--- src/rtl/vtile_rf_pkg.sv ---
// Shared constants and types for the vector-tile ping-pong operand register file.
package vtile_rf_pkg;

  localparam int unsigned VTILE_WIDTH  = 16;
  localparam int unsigned VTILE_LANES  = 4;
  localparam int unsigned VTILE_NUM_CH = 2;

  typedef logic [VTILE_WIDTH-1:0] lane_t;

  typedef enum logic {
    BUF0 = 1'b0,
    BUF1 = 1'b1
  } buf_sel_t;

  function automatic buf_sel_t buf_other(input buf_sel_t s);
    return (s == BUF0) ? BUF1 : BUF0;
  endfunction

endpackage

--- src/rtl/vregfile_pp_rf_bank.sv ---
// One operand buffer: channel vectors, config slot and fill/seal flags.
// All strobes are pre-qualified by the parent; release and flush never overlap a seal.
module rf_bank
  import vtile_rf_pkg::*;
#(
  parameter int unsigned WIDTH  = VTILE_WIDTH,
  parameter int unsigned LANES  = VTILE_LANES,
  parameter int unsigned NUM_CH = VTILE_NUM_CH
) (
  input  logic                          clk,
  input  logic                          reset,
  input  logic [NUM_CH-1:0]             wr_en,
  input  logic [NUM_CH*LANES*WIDTH-1:0] wr_data,
  input  logic                          cfg_wr,
  input  logic [WIDTH-1:0]              cfg_in,
  input  logic                          seal,
  input  logic [WIDTH-1:0]              fill_cfg,
  input  logic                          rel,
  input  logic                          flush,
  output logic [NUM_CH*LANES*WIDTH-1:0] data,
  output logic [WIDTH-1:0]              cfg,
  output logic [NUM_CH-1:0]             ch_full,
  output logic                          cfg_full,
  output logic                          sealed
);

  localparam int unsigned CH_W = LANES * WIDTH;

  // Element storage: each accepted channel overwrites its whole vector.
  always_ff @(posedge clk or negedge reset) begin
    if (!reset) begin
      data <= '0;
    end else begin
      for (int c = 0; c < int'(NUM_CH); c++) begin
        if (wr_en[c]) begin
          data[c*CH_W +: CH_W] <= wr_data[c*CH_W +: CH_W];
        end
      end
    end
  end

  // Flags and cfg slot; an explicit cfg write beats the sticky fill at a seal edge.
  always_ff @(posedge clk or negedge reset) begin
    if (!reset) begin
      cfg      <= '0;
      ch_full  <= '0;
      cfg_full <= 1'b0;
      sealed   <= 1'b0;
    end else if (rel) begin
      ch_full  <= '0;
      cfg_full <= 1'b0;
      sealed   <= 1'b0;
    end else if (flush) begin
      ch_full  <= '0;
      cfg_full <= 1'b0;
    end else begin
      ch_full <= ch_full | wr_en;
      if (cfg_wr) begin
        cfg      <= cfg_in;
        cfg_full <= 1'b1;
      end else if (seal && !cfg_full) begin
        cfg      <= fill_cfg;
        cfg_full <= 1'b1;
      end
      if (seal) begin
        sealed <= 1'b1;
      end
    end
  end

endmodule

--- src/rtl/vregfile_pp.sv ---
// Double-buffered operand register file: the network fills one bank while the FU
// drains the other; banks are presented strictly in seal order.
module vregfile_pp
  import vtile_rf_pkg::*;
#(
  parameter int unsigned WIDTH      = VTILE_WIDTH,
  parameter int unsigned LANES      = VTILE_LANES,
  parameter int unsigned NUM_CH     = VTILE_NUM_CH,
  parameter bit          CFG_STICKY = 1'b0
) (
  input  logic                          clk,
  input  logic                          reset,
  input  logic [NUM_CH-1:0]             w_valid,
  output logic [NUM_CH-1:0]             w_ready,
  input  logic [NUM_CH*LANES*WIDTH-1:0] w_data,
  input  logic                          cfg_valid,
  output logic                          cfg_ready,
  input  logic [WIDTH-1:0]              cfg_data,
  input  logic                          flush,
  output logic                          r_valid,
  input  logic                          r_ready,
  output logic [NUM_CH*LANES*WIDTH-1:0] r_data,
  output logic [WIDTH-1:0]              r_cfg
);

  localparam int unsigned DW = NUM_CH * LANES * WIDTH;

  buf_sel_t          wr_sel;
  buf_sel_t          rd_sel;
  logic              cfg_seen;
  logic [WIDTH-1:0]  last_cfg;

  logic [DW-1:0]     bank_data     [2];
  logic [WIDTH-1:0]  bank_cfg      [2];
  logic [NUM_CH-1:0] bank_ch_full  [2];
  logic              bank_cfg_full [2];
  logic              bank_sealed   [2];

  logic              fill_sealed;
  logic [NUM_CH-1:0] fill_ch_full;
  logic              fill_cfg_full;
  logic [NUM_CH-1:0] w_acc;
  logic              cfg_acc;
  logic              seal_now;
  logic              rel_now;
  logic              flush_now;

  assign fill_sealed   = bank_sealed[wr_sel];
  assign fill_ch_full  = bank_ch_full[wr_sel];
  assign fill_cfg_full = bank_cfg_full[wr_sel];

  // Ready is forced low while reset is held so nothing is offered mid-reset.
  assign w_ready   = (reset && !fill_sealed) ? ~fill_ch_full : '0;
  assign cfg_ready = reset && !fill_sealed && !fill_cfg_full;

  // Handshakes landing during a flush are dropped.
  assign w_acc     = (w_valid & w_ready) & {NUM_CH{!flush}};
  assign cfg_acc   = cfg_valid && cfg_ready && !flush;

  assign seal_now  = !fill_sealed && (&fill_ch_full)
                     && (fill_cfg_full || (CFG_STICKY && cfg_seen)) && !flush;
  assign flush_now = flush && !fill_sealed;

  assign r_valid   = bank_sealed[rd_sel];
  assign rel_now   = r_valid && r_ready;
  assign r_data    = r_valid ? bank_data[rd_sel] : '0;
  assign r_cfg     = r_valid ? bank_cfg[rd_sel]  : '0;

  for (genvar i = 0; i < 2; i++) begin : g_bank
    logic fill_hit;
    logic read_hit;

    assign fill_hit = (wr_sel == buf_sel_t'(1'(i)));
    assign read_hit = (rd_sel == buf_sel_t'(1'(i)));

    rf_bank #(
      .WIDTH  (WIDTH),
      .LANES  (LANES),
      .NUM_CH (NUM_CH)
    ) u_bank (
      .clk      (clk),
      .reset    (reset),
      .wr_en    (fill_hit ? w_acc : '0),
      .wr_data  (w_data),
      .cfg_wr   (fill_hit && cfg_acc),
      .cfg_in   (cfg_data),
      .seal     (fill_hit && seal_now),
      .fill_cfg (last_cfg),
      .rel      (read_hit && rel_now),
      .flush    (fill_hit && flush_now),
      .data     (bank_data[i]),
      .cfg      (bank_cfg[i]),
      .ch_full  (bank_ch_full[i]),
      .cfg_full (bank_cfg_full[i]),
      .sealed   (bank_sealed[i])
    );
  end

  // Pointers and sticky-config history.
  always_ff @(posedge clk or negedge reset) begin
    if (!reset) begin
      wr_sel   <= BUF0;
      rd_sel   <= BUF0;
      cfg_seen <= 1'b0;
      last_cfg <= '0;
    end else begin
      if (seal_now) begin
        wr_sel <= buf_other(wr_sel);
      end
      if (rel_now) begin
        rd_sel <= buf_other(rd_sel);
      end
      if (cfg_acc) begin
        cfg_seen <= 1'b1;
        last_cfg <= cfg_data;
      end
    end
  end

endmodule
--- config.mk ---
export PLATFORM = ihp-sg13g2
export DESIGN_NAME = vregfile_pp
export DESIGN_NICKNAME = d
export VERILOG_FILES = /design/src/rtl/vtile_rf_pkg.sv /design/src/rtl/vregfile_pp_rf_bank.sv /design/src/rtl/vregfile_pp.sv
export SDC_FILE = /design/constraint.sdc
export NUM_CORES = 1
export LEC_CHECK = 0
export BUFFER_PORTS_ARGS = -buffer_cell sg13g2_buf_2
export CORE_UTILIZATION = 50
export CTS_CLUSTER_SIZE = 6
export DETAILED_ROUTE_END_ITERATION = 10
export PLACE_DENSITY_LB_ADDON = 0.25
export SYNTH_ARGS = -nofsm -noshare
export SYNTH_HDL_FRONTEND = slang
export SYNTH_HIERARCHICAL = 1
export SYNTH_SLANG_ARGS = --single-unit
--- constraint.sdc ---
create_clock -name clk -period 1.4 [get_ports clk]
set_input_delay 0.35 -clock clk [delete_from_list [all_inputs] [get_ports clk]]
set_output_delay 0.35 -clock clk [all_outputs]
set_load 0.01 [all_outputs]
==> results.md, run 1 <==
* DR pass1 iterations at 4
* PwrDens at 661 nW/um2
* Hold-fix buffers, CTS at 0
* Clk slew on worst S/H paths at 20 ps
* Metal4 wire len at 890 um
* WHS at 215 ps
* Synth area leaders: dfrbpq_1, mux2_1, nor2b_1, a21oi_1, nor2_1
* Routed WL at 56.1 mm
* Grt total ovfl at 0
* DP HPWL at 42.1 mm
* IO Count at 299
* Row cnt at 60
* Vias in the first global route at 11500
* Net Sw Frac at 0.157
* Tap Cells at 0
* VDD IR max at 8.63 mV
* Final core occ at 0.712
* Htree depth at 3
* TritonCTS clock tree: done
* Initial antenna violation count at 0
* Buffers and inverters on the worst path at 5
* Max-fanout violation count at 0
* Synthesized area per cell at 21.6 um2
* Ratio of cells with drive above 1 in the final layout at 0.424
* Critical path endpoint category: output pin
* Reg2Reg Capture Point: g_bank[1].u_bank/data[30]
* Initial Util at 0.513
* Unrepaired setup endpoints after global routing: yes
* Worst Path Max Fanout at 8
* Final Hold Fails at 0
* Gate count of the mapped netlist at 1244
* Synth top area share at 0.572
* Hold Crit Class: in2reg
* Crit-path max cell delay at 230 ps
* Static Leak at 1350 nW
* Wl on Metal2 at 31.7 mm
* P_sw at 3.88 mW
* Number of diodes at 0
* CP top delay family: buffers and inverters
* Tot Pwr at 24.7 mW
* Pint at 20.8 mW
* Final Cycle Share at 1.13
* Final WS setup at -188 ps
* FMAX at 630 MHz
* Status: complete, but fails checks
* Post-route minimum period at 1590 ps
* Worst EP required at 1050 ps
* Syn nets at 1395
* WHS Path Cells at 2
* Max-Slew Margin vs Limit at 0.903
* Failing checks: setup timing
* Placed instance area at 31400 um2
* Worst-skew pair later-pin latency at 330 ps
* Vias per inst at 6.03
* Final GP Congestion at 0.551
* Layout net count at 1933
* Die area at 71300 um2
* First-pass GRT wire length at 83.2 mm
* Starting DRT DRC Count at 378
* Root Driver: buf_8
* Most used cell, CP: buf_8
* Die H at 267 um
* Post-Syn Area at 26900 um2
* Pre-CTS setup slack at -104 ps
* Total CTS buffers at 62
* Clock buffer depth at 3
* Sequential Power Share at 0.568
* DRC at 0
* R2R setup slack at 0 ps
* Hold_sp: w_data[62]
* Sequential-to-total area share from yosys stat at 0.572
* Pins Over Slew Limit at 0
* Final setup vio count at 148
* Metal3 Wirelength at 23.5 mm
* Clock power share at 0.367
* Unique masters post-synth at 27
* CP Data Arrival Time at 1240 ps
* Avg WL per Cell at 31.4 um
* Clock Sink Count at 314
* Antenna Nets Post-Route at 0
* Total number of vias at 10800
* Post-synth top area cell: dfrbpq_1
* Maxcap violations at 0
* Pin count of the biggest net entering global routing at 9
* Chip width at 267 um
* Yosys Warn Count at 5
* Overall routing resource usage at 0.0976
* Core Region at 52500 um2
* Skew final at 8.03 ps
* Number of buffers added on ports at 298
* Kind of critical path: reg2out
* Startpoint types: register
* Combinational power share at 0.064
* Post-Layout Inst Area at 37400 um2
* Worst Max-Slew Pin Slew at 243 ps
* Critical-path cell list: buf_8 -> buf_4 -> buf_16 -> buf_8 -> nor2b_1 -> a21oi_1 -> nor2_1 -> buf_2
* Slowest CP cell: dfrbpq_2
* Hold EP: g_bank[1].u_bank/data[62]
* Top sig layer: Metal4
* Flops & latches, synth at 314
* Worst flop-to-flop path startpoint: g_bank[1].fill_hit
* Reg2reg path depth at 9
* Layout area overhead at 38.9%
==> power by group through the flow <==
| stage | sequential, mW | combinational [mW] | clock, mW |
|---|---|---|---|
| after floorplan | 13.9 | 0.948 | 0 |
| after global placement | 14.0 | 1.44 | 0 |
| after detailed placement | 14.1 | 1.49 | 0 |
| after CTS | 14.0 | 1.53 | 9.12 |
| after global routing | 14.1 | 1.72 | 9.46 |
| final | 14.0 | 1.59 | 9.08 |
==> placed cells by master, fill, tap and decap left out, drive strengths merged, types with 3 or more instances in the layout <==
cell,synthesis,final
and2,3,3
dfrbpq,314,314
nand2,4,4
a21oi,148,148
mux2,338,338
nor3,6,6
inv,14,15
buf,89,628
nor2b,152,152
nor2,160,160
a22oi,4,4
==> worst register-to-register path: cells and delay by family (launching register included) <==
family | cells | stage delay [ps]
AND/OR/NAND/NOR | 3 | 400
multiplexers | 1 | 150
buffers and inverters | 5 | 530
flip-flops | 1 | 190
==> synthesized netlist by cell type, drive strengths merged <==
cell type	instances
a21oi	148
a22oi	4
and2	3
and4	1
buf	89
dfrbpq	314
inv	14
mux2	338
nand2	4
nand2b	1
nand3	1
nand3b	2
nand4	2
nor2	160
nor2b	152
nor3	6
nor4	1
o21ai	2
or2	1
or3	1
==> layer usage <==
metal / GRT usage / up-vias
Metal1: - / 5617
Metal2: 0.248 / 5004
Metal3: 0.151 / 134
Metal4: 0.00150 / 0
Metal5: 0 / -
==> registers in the layout, summed over array words and instances, names as in the netlist <==
signal,cells
g_bank.u_bank/cfg_full,2
g_bank.u_bank/cfg,32
g_bank.u_bank/ch_full,4
last_cfg,16
g_bank.u_bank/data,256
g_bank.u_bank/sealed,2
g_bank.read_hit,1
g_bank.fill_hit,1
==> worst max path at each step <==
stage          slack [ps]                          to  cells past startpoint               start
6_report             -190                  r_data[15]                      8  g_bank[1].read_hit
5_1_grt              -300                  r_data[15]                      8  g_bank[1].read_hit
4_1_cts              -200                  r_data[29]                      9  g_bank[1].read_hit
3_5_place_dp         -100  g_bank[0].u_bank/data[117]                      8               reset
3_3_place_gp          -80  g_bank[0].u_bank/data[103]                      8               reset
2_1_floorplan           3    g_bank[1].u_bank/cfg[13]                      8  g_bank[1].fill_hit
==> area by class of cell <==
cell class,count,area [um2]
clock inverter,1,10.9
timing repair buffer,563,7940
clock buffer,65,2750
inverter,14,88.9
fill,2082,15100
multi-input combinational,827,11200
sequential,314,15400
==> logic make-up after synthesis <==
kind of cell,Yosys count,share of synthesized area
and+or+nand+nor,335,0.104
AOI/OAI and AO/OA,154,0.0522
buffers and inverters,103,0.0438
DFF,314,0.572
muxes,338,0.229
==> repair_timing <==
item | CTS | global route
pin swaps | 47 | 71
gates resized for setup | 257 | 173
setup endpoints to repair | 149 | 333
setup buffers | 15 | 18
==> stage by stage <==
step | std cells | setup TNS, ps
final | 1784 | -18790
after global placement | 1686 | -12170
after floorplan | 1244 | 0
after global routing | 1784 | -35520
after detailed placement | 1688 | -15890
after CTS | 1768 | -22130
Power figures use the tool's default switching activity.
==> run 2: changes to the inputs <==
--- a/config.mk
+++ b/config.mk
@@ -6,7 +6,9 @@
 export NUM_CORES = 1
 export LEC_CHECK = 0
 export BUFFER_PORTS_ARGS = -buffer_cell sg13g2_buf_2
-export CORE_UTILIZATION = 50
+export CELL_PAD_IN_SITES_DETAIL_PLACEMENT = 0
+export CELL_PAD_IN_SITES_GLOBAL_PLACEMENT = 1
+export CORE_UTILIZATION = 42
 export CTS_CLUSTER_SIZE = 6
 export DETAILED_ROUTE_END_ITERATION = 10
 export PLACE_DENSITY_LB_ADDON = 0.25
==> run 2 against run 1 <==
The run still ends with setup timing unresolved. Hold slack improved by 0.85 ps. Cell count decreased by 0.34%. Worst setup slack improved by 8.5 ps. Sequential cell count stayed put. Maximum frequency is 0.54% higher. Via count shrank 2.1%.
==> results.md, run 2 (synthesized netlist as in run 1, its figures left out) <==
* Total number of vias at 10500 (was 10800)
* Htree depth at 3 (unchanged)
* Hold EP: g_bank[0].u_bank/data[29] (was g_bank[1].u_bank/data[62])
* Die H at 288 um (was 267 um)
* Skew final at 13.7 ps (was 8.03 ps)
* PwrDens at 657 nW/um2 (was 661 nW/um2)
* Static Leak at 1960 nW (was 1350 nW)
* Row cnt at 66 (was 60)
* Initial Util at 0.427 (was 0.513)
* Layout area overhead at 39.9% (was 38.9%)
* Chip width at 288 um (was 267 um)
* Max-Slew Margin vs Limit at 0.897 (was 0.903)
* Reg2reg path depth at 9 (unchanged)
* Tap Cells at 0 (unchanged)
* DP HPWL at 42.5 mm (was 42.1 mm)
* Die area at 83000 um2 (was 71300 um2)
* FMAX at 633 MHz (was 630 MHz)
* Initial antenna violation count at 0 (unchanged)
* Tot Pwr at 24.7 mW (about the same)
* Total CTS buffers at 62 (unchanged)
* Antenna Nets Post-Route at 0 (unchanged)
* DRC at 0 (unchanged)
* Wl on Metal2 at 31.2 mm (was 31.7 mm)
* Reg2Reg Capture Point: g_bank[0].u_bank/cfg[15] (was g_bank[1].u_bank/data[30])
* Avg WL per Cell at 31.6 um (was 31.4 um)
* Final core occ at 0.598 (was 0.712)
* Hold_sp: w_data[29] (was w_data[62])
* Routed WL at 56.2 mm (was 56.1 mm)
* Vias per inst at 5.92 (was 6.03)
* Kind of critical path: reg2out (unchanged)
* Post-route minimum period at 1580 ps (was 1590 ps)
* Max-fanout violation count at 0 (unchanged)
* Clock buffer depth at 3 (unchanged)
* WHS Path Cells at 2 (unchanged)
* Status: complete, but fails checks (unchanged)
* Overall routing resource usage at 0.0868 (was 0.0976)
* Hold Crit Class: in2reg (unchanged)
* Pins Over Slew Limit at 0 (unchanged)
* Worst Max-Slew Pin Slew at 259 ps (was 243 ps)
* Final Cycle Share at 1.13 (about the same)
* IO Count at 299 (unchanged)
* Starting DRT DRC Count at 386 (was 378)
* Failing checks: setup timing (unchanged)
* WHS at 216 ps (was 215 ps)
* Biggest register: g_bank.u_bank/data (unchanged)
* Unrepaired setup endpoints after global routing: yes (unchanged)
* Pin count of the biggest net entering global routing at 9 (unchanged)
* Grt total ovfl at 0 (unchanged)
* Hold-fix buffers, CTS at 0 (unchanged)
* Maxcap violations at 0 (unchanged)
* Final setup vio count at 145 (was 148)
* TritonCTS clock tree: done (unchanged)
* Largest registers: g_bank.u_bank/data: 256 flops, g_bank.u_bank/cfg: 32 flops, last_cfg: 16 flops (unchanged)
* DR pass1 iterations at 4 (unchanged)
* TNS Setup at -17900 ps (was -18790 ps)
* VDD IR max at 9.98 mV (was 8.63 mV)
* Final WS setup at -179 ps (was -188 ps)
* First-pass GRT wire length at 86.0 mm (was 83.2 mm)
* Ratio of cells with drive above 1 in the final layout at 0.456 (was 0.424)
* Number of diodes at 0 (unchanged)
* Root Driver: buf_8 (unchanged)
* CP Data Arrival Time at 1230 ps (was 1240 ps)
* Critical path endpoint category: output pin (unchanged)
* Final Hold Fails at 0 (unchanged)
* Number of buffers added on ports at 298 (unchanged)
* Metal4 wire len at 439 um (was 890 um)
* Worst flop-to-flop path startpoint: g_bank[1].fill_hit (unchanged)
* Final GP Congestion at 0.547 (was 0.551)
* Core Region at 63000 um2 (was 52500 um2)
* Commonest cells after routing, fill and taps aside: mux2_1, buf_2, dfrbpq_1, nor2_2, buf_16 (was buf_2, mux2_1, dfrbpq_1, nor2b_1, nor2_2)
* Clock Sink Count at 314 (unchanged)
* Worst-skew pair later-pin latency at 330 ps (about the same)
* Startpoint types: register (unchanged)
* Metal3 Wirelength at 24.5 mm (was 23.5 mm)
* Number of flip-flops in the largest register at 256 (unchanged)
* R2R setup slack at 20 ps (was 0 ps)
* Clk slew on worst S/H paths at 30 ps (was 20 ps)
* Layout net count at 1927 (was 1933)
* Worst EP required at 1050 ps (about the same)
* Worst Path Max Fanout at 8 (unchanged)
* Vias in the first global route at 11800 (was 11500)
run 2: worst max path at each step:
stage / start / to / slack [ps] / cells past startpoint
after global placement: reset / g_bank[1].u_bank/data[76] / -100 / 6
after global routing: g_bank[1].read_hit / r_data[58] / -290 / 8
after CTS: g_bank[1].read_hit / r_data[58] / -230 / 8
after detailed placement: reset / g_bank[1].u_bank/data[96] / -150 / 6
after floorplan: g_bank[1].fill_hit / g_bank[1].u_bank/cfg[13] / 3 / 8
final: g_bank[1].read_hit / r_data[58] / -180 / 8
run 2: per-layer routing:
metal	vias to the layer above	track usage	part of all wire
Metal5	-	0	0
Metal1	5578	-	-
Metal3	69	0.138	0.44
Metal2	4879	0.217	0.56
Metal4	0	0	0.0078
run 2: through the flow:
step	instance area, um2	worst slack [ps]	instances
CTS	36900	-234	1770
global placement	31500	-105	1685
global route	37600	-293	1778
detailed placement	31500	-147	1686
floorplan	26900	3.37	1244
finish	37600	-179	1778
run 2: worst max-delay path: stages (launching register included):
cell      delay, ps
dfrbpq_2        240
nor2b_2          60
a21oi_2         130
buf_8           130
buf_16           80
buf_16           70
buf_16           70
nor2_2           30
buf_2            90
run 2: where the power goes:
part	total (mW)	internal, mW	switching, mW
logic	1.56	1.00	0.556
registers	14.0	13.6	0.443
clock network	9.13	6.24	2.90
total	24.7	20.8	3.90
run 2: repair_timing:
action                     4_1_cts  5_1_grt
gates cloned                     0        0
setup endpoints to repair      155      241
pin swaps                      108       37
setup buffers                   18        9
gates resized for setup        365       97
run 2: area by class of cell:
cell class	instances	area, um2
clock buffers	65	2750
repair buffers	557	7990
multi-input cells	827	11400
flip-flops and latches	314	15400
clock inverters	1	10.9
fillers	3048	25400
inverters	14	90.7
==> run 3: changes to the inputs <==
--- a/config.mk
+++ b/config.mk
@@ -8,7 +8,8 @@
 export BUFFER_PORTS_ARGS = -buffer_cell sg13g2_buf_2
 export CELL_PAD_IN_SITES_DETAIL_PLACEMENT = 0
 export CELL_PAD_IN_SITES_GLOBAL_PLACEMENT = 1
-export CORE_UTILIZATION = 42
+export CORE_UTILIZATION = 47
+export CTS_BUF_LIST = sg13g2_buf_8
 export CTS_CLUSTER_SIZE = 6
 export DETAILED_ROUTE_END_ITERATION = 10
 export PLACE_DENSITY_LB_ADDON = 0.25
==> constraint.sdc (replaced) <==
create_clock -name clk -period 1.5 [get_ports clk]
set_input_delay 0.375 -clock clk [delete_from_list [all_inputs] [get_ports clk]]
set_output_delay 0.375 -clock clk [all_outputs]
set_load 0.005 [all_outputs]
==> run 3 against run 2 <==
The flow still finishes with violations (setup timing). Via count shrank 1.1%. Die area down 9.4%. Sequential power fell by 6%. Cell count down 0.28%. Worst setup slack better by 150 ps. Sequential share of layout area increased by 2.2 points. Sequential cell count unchanged. Critical endpoint is now r_data[101].
==> results.md, run 3 (synthesized netlist as in run 1, its figures left out) <==
* Total CTS buffers at 62 (unchanged)
* Final Cycle Share at 1.02
* Max-fanout violation count at 0 (unchanged)
* Unrepaired setup endpoints after global routing: yes (unchanged)
* Worst EP required at 1120 ps (was 1050 ps)
* Max-Slew Margin vs Limit at 0.867 (was 0.897)
* Hold Crit Class: in2reg (unchanged)
* PwrDens at 556 nW/um2 (was 657 nW/um2)
* Overall routing resource usage at 0.0921 (was 0.0868)
* Commonest cells after routing, fill and taps aside: mux2_1, buf_2, dfrbpq_1, nor2_2, buf_8 (was mux2_1, buf_2, dfrbpq_1, nor2_2, buf_16)
* DR pass1 iterations at 4 (unchanged)
* Layout area overhead at 32.8% (was 39.9%)
* Final core occ at 0.639 (was 0.598)
* Number of flip-flops in the largest register at 256 (unchanged)
* Vias per inst at 5.87 (was 5.92)
* IO Count at 299 (unchanged)
* Skew final at 12.0 ps (was 13.7 ps)
* DRC at 0 (unchanged)
* Commonest non-fill, non-tap cell in the layout: mux2_1
* Worst-skew pair later-pin latency at 300 ps (was 330 ps)
* Routing usage on Metal3 at 0.150 (was 0.138)
* Metal4 usage at 0 (unchanged)
* Final Hold Fails at 0 (unchanged)
* Pins Over Slew Limit at 0 (unchanged)
* Die H at 274 um (was 288 um)
* Hold_sp: w_data[12] (was w_data[29])
* WHS at 275 ps (was 216 ps)
* TritonCTS clock tree: done (unchanged)
* Final WS setup at -33.7 ps (was -179 ps)
* Root Driver: buf_8 (unchanged)
* Cells after DPL at 1688 (was 1686)
* Die area at 75200 um2 (was 83000 um2)
* Reg2reg path depth at 8 (was 9)
* Worst flop-to-flop path startpoint: g_bank[1].fill_hit (unchanged)
* Routed WL at 54.6 mm (was 56.2 mm)
* WHS Path Cells at 2 (unchanged)
* Htree depth at 3 (unchanged)
* Row cnt at 62 (was 66)
* Final GP Congestion at 0.545 (was 0.547)
* CP Data Arrival Time at 1160 ps (was 1230 ps)
* Hold EP: g_bank[0].u_bank/data[12] (was g_bank[0].u_bank/data[29])
* Chip width at 274 um (was 288 um)
* Avg WL per Cell at 30.8 um (was 31.6 um)
* TNS Setup at -120 ps (was -17900 ps)
* Layout net count at 1922 (was 1927)
* Starting DRT DRC Count at 355 (was 386)
* Clock buffer depth at 3 (unchanged)
* Maxcap violations at 0 (unchanged)
* Clk slew on worst S/H paths at 30 ps (about the same)
* Worst Max-Slew Pin Slew at 334 ps (was 259 ps)
* Ratio of cells with drive above 1 in the final layout at 0.440 (was 0.456)
* Post-route minimum period at 1530 ps
* Startpoint types: register (unchanged)
* Pin count of the biggest net entering global routing at 9 (unchanged)
* Antenna Nets Post-Route at 0 (unchanged)
* VDD IR max at 8.51 mV (was 9.98 mV)
* FMAX at 652 MHz
* Number of diodes at 0 (unchanged)
* First-pass GRT wire length at 82.6 mm (was 86.0 mm)
* Clock Sink Count at 314 (unchanged)
* Critical path endpoint category: output pin (unchanged)
* Core Region at 55900 um2 (was 63000 um2)
* Worst Path Max Fanout at 8 (unchanged)
* Failing checks: setup timing (unchanged)
* Vias in the first global route at 11500 (was 11800)
* Initial antenna violation count at 0 (unchanged)
* Tot Pwr at 19.9 mW (was 24.7 mW)
* Final setup vio count at 13 (was 145)
* Biggest register: g_bank.u_bank/data (unchanged)
* Initial Util at 0.481 (was 0.427)
* R2R setup slack at 100 ps (was 20 ps)
* GR Layer Usage Metal2 at 0.226 (was 0.217)
* Kind of critical path: reg2out (unchanged)
* Number of buffers added on ports at 298 (unchanged)
* Final cell count without fillers at 1773 (was 1778)
* Grt total ovfl at 0 (unchanged)
* Tap Cells at 0 (unchanged)
* Static Leak at 1580 nW (was 1960 nW)
* DP HPWL at 42.3 mm (was 42.5 mm)
* Status: complete, but fails checks (unchanged)
* Reg2Reg Capture Point: g_bank[1].u_bank/data[57] (was g_bank[0].u_bank/cfg[15])
* Total number of vias at 10400 (was 10500)
* Largest registers: g_bank.u_bank/data: 256 flops, g_bank.u_bank/cfg: 32 flops, last_cfg: 16 flops (unchanged)
* GRT busiest layer: Metal2 (unchanged)
## run 3: changes by cell type in the layout (fill, tap and decap cells not counted), moves of 3 or more
cell,delta
nor2_1,+3
nor2b_2,-20
nor3_1,+3
a21oi_2,+6
buf_16,-71
buf_1,+6
buf_8,+51
buf_4,+10
nor2b_1,+20
nor3_2,-3
a21oi_1,-6
nor2_2,-3
## run 3: stage by stage
step	instance area, um2	setup WS [ps]
final	35700	-33.7
after global routing	35700	-159
after CTS	34400	-47.2
after detailed placement	31100	-224
after global placement	31100	-44.3
after floorplan	26900	82.1
## run 3: worst max path at each step
| stage | start | endpoint | slack [ps] | cells after the start |
|---|---|---|---|---|
| 3_3_place_gp | reset | g_bank[1].u_bank/data[72] | -40 | 5 |
| 2_1_floorplan | flush | g_bank[0].u_bank/cfg[13] | 80 | 7 |
| 4_1_cts | g_bank[1].read_hit | r_data[121] | -50 | 8 |
| 3_5_place_dp | flush | g_bank[1].u_bank/data[22] | -220 | 9 |
| 5_1_grt | g_bank[1].read_hit | r_data[101] | -160 | 7 |
| 6_report | g_bank[1].read_hit | r_data[101] | -30 | 8 |
## run 3: cell type report
class | instances | area (um2)
fill | 2644 | 20200
timing repair buffer | 552 | 7370
inverter | 14 | 88.9
clock inverter | 1 | 10.9
sequential | 314 | 15400
clock buffer | 65 | 1530
multi-input combinational | 827 | 11300
## run 3: what timing repair did
item | in CTS | in global routing
setup buffers | 7 | 12
cloned | 0 | 0
endpoints found under the setup margin | 156 | 172
pin swaps | 11 | 85
gates resized for setup | 257 | 180
hold buffers | 0 | 0
## run 3: power by group
group / internal [mW] / switching [mW]
sequential: 12.7 / 0.416
clock: 3.18 / 2.19
combinational: 0.907 / 0.513
## run 3: layer usage
| metal | wire (um) | vias up |
|---|---|---|
| Metal5 | 0 | - |
| Metal4 | 433 | 0 |
| Metal3 | 24100 | 60 |
| Metal2 | 30100 | 4751 |
| Metal1 | - | 5594 |
## run 3: worst max-delay path, cell delays in order, from the launching register on
cell      delay, ps
dfrbpq_2        230
buf_16          100
buf_16           80
buf_8            80
buf_8            80
nor2b_1          50
a21oi_1          40
nor2_1           90
buf_2           100
